--- config.mk ---
export PLATFORM = ihp-sg13g2
export DESIGN_NAME = seed_key_sched
export DESIGN_NICKNAME = d
export VERILOG_FILES = /design/src/rtl/seed_key_sched.sv
export SDC_FILE = /design/constraint.sdc
export NUM_CORES = 2
export LEC_CHECK = 0
export BUFFER_PORTS_ARGS = -buffer_cell sg13g2_buf_4
export CAP_MARGIN = 40
export CORE_UTILIZATION = 65
export DETAILED_ROUTE_END_ITERATION = 16
export PLACE_DENSITY = 0.83
export SYNTH_ARGS = -nofsm -noshare
export SYNTH_HDL_FRONTEND = slang
export SYNTH_SLANG_ARGS = --single-unit
--- constraint.sdc ---
create_clock -name i_Clk -period 12.79 [get_ports i_Clk]
set_input_delay 1.9185 -clock i_Clk [delete_from_list [all_inputs] [get_ports i_Clk]]
set_output_delay 1.9185 -clock i_Clk [all_outputs]
set_load 0.005 [all_outputs]
--- src/rtl/seed_key_sched.sv ---
// -----------------------------------------------------------------------------
// seed_key_sched
//
// Purpose:
//   SEED round-key generator. On an accepted start it loads the 128-bit user
//   key and produces 16 64-bit round keys, one at a time. Each key is offered
//   to a downstream F-function stage with a valid/ready handshake.
//
// Ports:
//   i_Clk    - single clock; all state changes on the rising edge
//   i_Rst    - asynchronous, active-high reset
//   i_Key    - 128-bit user key K0||K1||K2||K3 (K0 = i_Key[127:96]); sampled
//              only when a start is accepted
//   i_Start  - start pulse; accepted only while idle or done
//   i_Ready  - downstream stage accepts the current round key
//   o_Key    - round key Ki,0||Ki,1 (Ki,0 in bits [63:32])
//   o_Valid  - o_Key and o_Round are valid
//   o_Round  - round index minus one (0..15)
//   o_Busy   - a schedule is in progress
//   o_Done   - all round keys of the current schedule have been accepted
// -----------------------------------------------------------------------------
module seed_key_sched #(
    parameter int ROUNDS = 16
) (
    input  logic         i_Clk,
    input  logic         i_Rst,
    input  logic [127:0] i_Key,
    input  logic         i_Start,
    input  logic         i_Ready,
    output logic [63:0]  o_Key,
    output logic         o_Valid,
    output logic [3:0]   o_Round,
    output logic         o_Busy,
    output logic         o_Done
);

    localparam logic [31:0] KC_INIT    = 32'h9E3779B9;
    localparam logic [3:0]  LAST_ROUND = 4'(ROUNDS - 1);

    localparam logic [7:0] M0 = 8'hFC;
    localparam logic [7:0] M1 = 8'hF3;
    localparam logic [7:0] M2 = 8'hCF;
    localparam logic [7:0] M3 = 8'h3F;

    // SEED 8-bit S-boxes, entry 0 first.
    localparam logic [0:255][7:0] SBOX1 = {
        128'hA985D6D3541DAC255D43181E51FCCA63,
        128'h2844209DE0E2C817A58F037BBB13D2EE,
        128'h708C3FA832DDF674EC950B575C5BBD01,
        128'h241C739810CCF2D92CE772839BD186C9,
        128'h6050A3EB0DB69E4FB75AC678A612AFD5,
        128'h61C3B441527D8D081F9900190453F7E1,
        128'hFD762F27B08B0EABA26E934D697C090A,
        128'hBFEFF3C58714FE64DE2E4B1A06216B66,
        128'h02F5928A0CB37ED07A4796E52680ADDF,
        128'hA13037AE36152238F4A7454C81E98497,
        128'h35CBCE3C7111C78975FBDAF8945982C4,
        128'hFF493967C0CFD7B80F8E4223916CDBA4,
        128'h34F148C26F3D2D40BE3EBCC1AABA4E55,
        128'h3BDC687F9CD84A5677A0ED46B52B65FA,
        128'hE3B9B19F5EF9E6B231EA6D5FE4F0CD88,
        128'h163A58D462290733E81B0579906A2A9A
    };

    localparam logic [0:255][7:0] SBOX2 = {
        128'h38E82DA6CFDEB3B8AF6055C7446F6B5B,
        128'hC36233B529A0E2A7D39111061CBC364B,
        128'hEF886CA817C416F4C245E1D63F3D8E98,
        128'h284EF63EA5F90DDFD82B667A272FF172,
        128'h42D441C07367AC8BF7AD801FCA2CAA34,
        128'hD20BEEE95D9418F857AE08C513CD86B9,
        128'hFF7DC131F58A6AB1D120D70222046871,
        128'h07DB9D9961BEE659DD5190DC9AA3ABD0,
        128'h810F471AE3EC8DBF967B5CA2A163234D,
        128'hC89E9C3A0C2EBA6E9F5AF292F34978CC,
        128'h15FB70757F351003646DC674D5B4EA09,
        128'h7619FE4012E0BD05FA01F02A5EA95643,
        128'h8514899BB0E5487997FC1E82218C1B5F,
        128'h7754B21D254F0046ED5852EB7EDAC9FD,
        128'h3095653CB6E4BB7C0E50392632846993,
        128'h37E724A4CB530A87D94C838FCE3B4AB7
    };

    // G function. Each substituted byte is spread over all four output bytes
    // through the rotating mask pattern, which is what the SS0..SS3 tables of
    // software implementations precompute.
    function automatic logic [31:0] seedG(input logic [31:0] x);
        logic [7:0] y0;
        logic [7:0] y1;
        logic [7:0] y2;
        logic [7:0] y3;
        y0 = SBOX1[x[7:0]];
        y1 = SBOX2[x[15:8]];
        y2 = SBOX1[x[23:16]];
        y3 = SBOX2[x[31:24]];
        seedG = {y0 & M3, y0 & M2, y0 & M1, y0 & M0}
              ^ {y1 & M0, y1 & M3, y1 & M2, y1 & M1}
              ^ {y2 & M1, y2 & M0, y2 & M3, y2 & M2}
              ^ {y3 & M2, y3 & M1, y3 & M0, y3 & M3};
    endfunction

    typedef enum logic [1:0] {
        IDLE = 2'd0,
        CALC = 2'd1,
        HOLD = 2'd2,
        DONE = 2'd3
    } state_t;

    state_t      r_State;
    state_t      w_NextState;

    logic [31:0] r_A;
    logic [31:0] r_B;
    logic [31:0] r_C;
    logic [31:0] r_D;
    logic [31:0] r_Kc;
    logic [3:0]  r_Round;
    logic [63:0] r_Key;
    logic        r_Valid;

    logic        w_Load;
    logic        w_Calc;
    logic        w_Advance;
    logic [31:0] w_T0;
    logic [31:0] w_T1;
    logic [63:0] w_AbRot;
    logic [63:0] w_CdRot;

    assign w_T0 = r_A + r_C - r_Kc;
    assign w_T1 = r_B - r_D + r_Kc;

    // A||B rotated right by 8 and C||D rotated left by 8.
    assign w_AbRot = {r_B[7:0], r_A, r_B[31:8]};
    assign w_CdRot = {r_C[23:0], r_D, r_C[31:24]};

    always_ff @(posedge i_Clk or posedge i_Rst) begin
        if (i_Rst) begin
            r_State <= IDLE;
        end else begin
            r_State <= w_NextState;
        end
    end

    always_comb begin
        w_NextState = r_State;
        w_Load      = 1'b0;
        w_Calc      = 1'b0;
        w_Advance   = 1'b0;
        case (r_State)
            IDLE, DONE: begin
                if (i_Start) begin
                    w_Load      = 1'b1;
                    w_NextState = CALC;
                end
            end
            CALC: begin
                w_Calc      = 1'b1;
                w_NextState = HOLD;
            end
            HOLD: begin
                if (i_Ready) begin
                    w_Advance   = 1'b1;
                    w_NextState = (r_Round == LAST_ROUND) ? DONE : CALC;
                end
            end
            default: begin
                w_NextState = IDLE;
            end
        endcase
    end

    // Key state, round counter and output registers. The counter holds at
    // the last round once the schedule completes so o_Round reads 15 in DONE;
    // only a new start returns it to 0.
    always_ff @(posedge i_Clk or posedge i_Rst) begin
        if (i_Rst) begin
            r_A     <= '0;
            r_B     <= '0;
            r_C     <= '0;
            r_D     <= '0;
            r_Kc    <= '0;
            r_Round <= '0;
            r_Key   <= '0;
            r_Valid <= 1'b0;
        end else if (w_Load) begin
            r_A     <= i_Key[127:96];
            r_B     <= i_Key[95:64];
            r_C     <= i_Key[63:32];
            r_D     <= i_Key[31:0];
            r_Kc    <= KC_INIT;
            r_Round <= '0;
            r_Valid <= 1'b0;
        end else if (w_Calc) begin
            r_Key   <= {seedG(w_T0), seedG(w_T1)};
            r_Valid <= 1'b1;
        end else if (w_Advance) begin
            // r_Round is zero-based, so an even value means an odd round.
            if (!r_Round[0]) begin
                {r_A, r_B} <= w_AbRot;
            end else begin
                {r_C, r_D} <= w_CdRot;
            end
            r_Kc <= {r_Kc[30:0], r_Kc[31]};
            if (r_Round != LAST_ROUND) begin
                r_Round <= r_Round + 4'd1;
            end
            r_Valid <= 1'b0;
        end
    end

    assign o_Key   = r_Key;
    assign o_Valid = r_Valid;
    assign o_Round = r_Round;
    assign o_Busy  = (r_State == CALC) || (r_State == HOLD);
    assign o_Done  = (r_State == DONE);

endmodule

==> impl_metrics.toml <==
[cts]
clk_latency_ps = 280
path_clk_slew_ps = 30
cts_htree_levels = 3
cts_sinks = 231
cts_hold_buffers = 0
tritoncts.num_buffers = 38
cts_tree = "done"
cts_resized = 0
clockRootBuffer = "buf_16"
cts_setup_buffers = 0
clock_tree.buffer_depth = 3

[setup_path]
startpoint_type = "flip-flop"
ff2ff_setup_slack_ps = 7220
crit_slowest_cell = "a221oi_1"
arrival_ps = 5720
worst_ep_required_time_ps = 12940
crit_fanout = 8
endpoint_kind = "flip-flop"
critPathMostFrequentCell = "o21ai_1"
max_stage_delay_ps = 410
critPathKind = "reg2reg"

[synthesis]
synth_cell_types = 36
synth.top_cells.by_area = "o21ai_1 14%, dfrbpq_1 14%, a21oi_1 9.6%"
syn-cell-area_um2 = 81000
synth_top_area_frac = 0.143
yosys_warnings = 1
avgSynthCellArea_um2 = 10.5
ys_seq_area_frac = 0.140
synth_compound_area_frac = 0.358
synth.area.mux_share = 0.0238
synth_seq_cells = 231
synthCells = 7696
synth.most_common_cell = "o21ai_1"
synth_comb_area_leader = "compound AO/OA/AOI/OAI gates"
yosys-top-cells-count = "1280 x o21ai_1, 1010 x nand2_1, 861 x a21oi_1, 813 x buf_1, 791 x nor2_1"
synthFlopType = "dfrbpq_1"
synthXorXnorAreaFrac = 0.0699
syn_nets = 7828
synth-simple-area-share = 0.290
synth_largest_area_cell = "o21ai_1"

[floorplan]
initial_core_util = 0.654
die-area_um2 = 151000
io_pins = 203
die_w_um = 388
row_count = 93
well_tap_count = 0
die_h_um = 388
core_um2 = 124000

[timing]
hold_viol = 0
setup_viol = 0
setup-tns-final_ps = 0
max_freq_mhz = 180
slew_headroom = 0.720
fin_skew_ps = 16.2
rsz0062_at_grt = "false"
finalCritPeriodShare = 0.435
drv_fanout = 0
post-route-min-period_ps = 5570
finalMaxSlewViolations = 0
tightest_slew_ps = 702

[drt]
wl_metal2_um = 94400
drt-wirelength-per-cell_um = 34.3
route.antenna.remaining_nets = 0
wl_metal3_um = 114000
dr_wl_metal4_um = 47500
first_pass_iters = 6
vias = 64000
drc_errors = 0
wirelength_um = 268000
routed_via_density = 8.20
drt-initial-drc-count = 9612

[grt]
grt_pass1_vias = 56800
grt.total_usage = 0.220
grt_pass1_wl_um = 399000
grt_max_degree = 9
gr-total-overflow = 0
antenna_found_initial = 0

[layout]
final_util = 0.676
diodes = 0
nNetsFinal = 7934
area_growth_pct = 3.43
fin_cells = 7804
drive_above_1_share = 0.0332

[placement]
dpl.hpwl_um = 214000
io_buffers = 202
routabilityCongestion = 0.701
dp_cells = 7762

[flow_run]
maxCapViolations = 0

[run_status]
outcome = "completed"

[hold_path]
hp-class = "reg2reg"
[worst paths after layout]
path                                             from               endpoint  cells after the start
worst max-delay path              r_Kc[1]$_DFFE_PP0P_  o_Key[53]$_DFFE_PP0P_                     28
worst min-delay path            o_Key[38]$_DFFE_PP0P_  o_Key[38]$_DFFE_PP0P_                      2
worst max register to register    r_Kc[1]$_DFFE_PP0P_  o_Key[53]$_DFFE_PP0P_                     28
worst min register to register  o_Key[38]$_DFFE_PP0P_  o_Key[38]$_DFFE_PP0P_                      2
max in group asynchronous                       i_Rst  o_Key[35]$_DFFE_PP0P_                      8
min in group asynchronous                       i_Rst   r_Kc[23]$_DFFE_PP0P_                      3
[registers in the layout, indices dropped and copies added, names as in the netlist]
register  count
r_C          32
r_A          32
r_State       2
o_Round       4
r_Kc         32
o_Valid       1
o_Key        64
r_D          32
r_B          32
[worst max-delay path: cells and delay by family, from the launching register on]
kind / cells / cell delay, ps
AO/OA/AOI/OAI: 13 / 2620
XOR/XNOR: 4 / 660
buffers and inverters: 5 / 950
flip-flops: 1 / 300
AND/OR/NAND/NOR: 6 / 930
[placed cells by master (no fill, tap or decap), types with 184 or more instances in the layout]
cell type  netlist  final
a221oi_1       314    314
a21oi_1        861    861
nor3_1         184    184
o21ai_1       1280   1280
nor2_1         791    791
xnor2_1        267    267
dfrbpq_1       231    231
buf_4           53    202
a22oi_1        304    304
buf_1          813    975
nand2_1       1010   1010
nand3_1        291    291
[metal layers]
metal / track usage / part of all wire / vias up
Metal4: 0.0430 / 0.18 / 1019
Metal2: 0.480 / 0.35 / 28000
Metal5: 0.0212 / 0.044 / -
Metal3: 0.348 / 0.43 / 7697
Metal1: - / - / 27300
[cell type report]
class | count | area, um2
Multi-Input combinational cell | 6262 | 60100
Fill cell | 6604 | 40100
Sequential cell | 231 | 11300
Timing Repair Buffer | 1177 | 10000
Clock buffer | 41 | 1860
Inverter | 92 | 503
Clock inverter | 1 | 5.44
[logic make-up (layout without fill, tap and decap cells)]
kind of cell              Yosys count  in the layout
AOI/OAI and AO/OA                2891           2891
xor gates and xnor gates          390            390
buffers and inverters            1203           1311
DFF                               231            231
muxes                              93             93
and+or+nand+nor                  2888           2888
[through the flow]
stage	area [um2]	hold slack (ps)	worst slack [ps]
2_1_floorplan	81000	268	6760
3_3_place_gp	81900	275	7720
3_5_place_dp	81900	279	7460
4_1_cts	83800	287	7460
5_1_grt	83800	298	6890
6_report	83800	284	7220
Power is left out: the tool's default activity adds up to more than one toggle a clock period on the data nets, which glitch-free logic cannot reach.
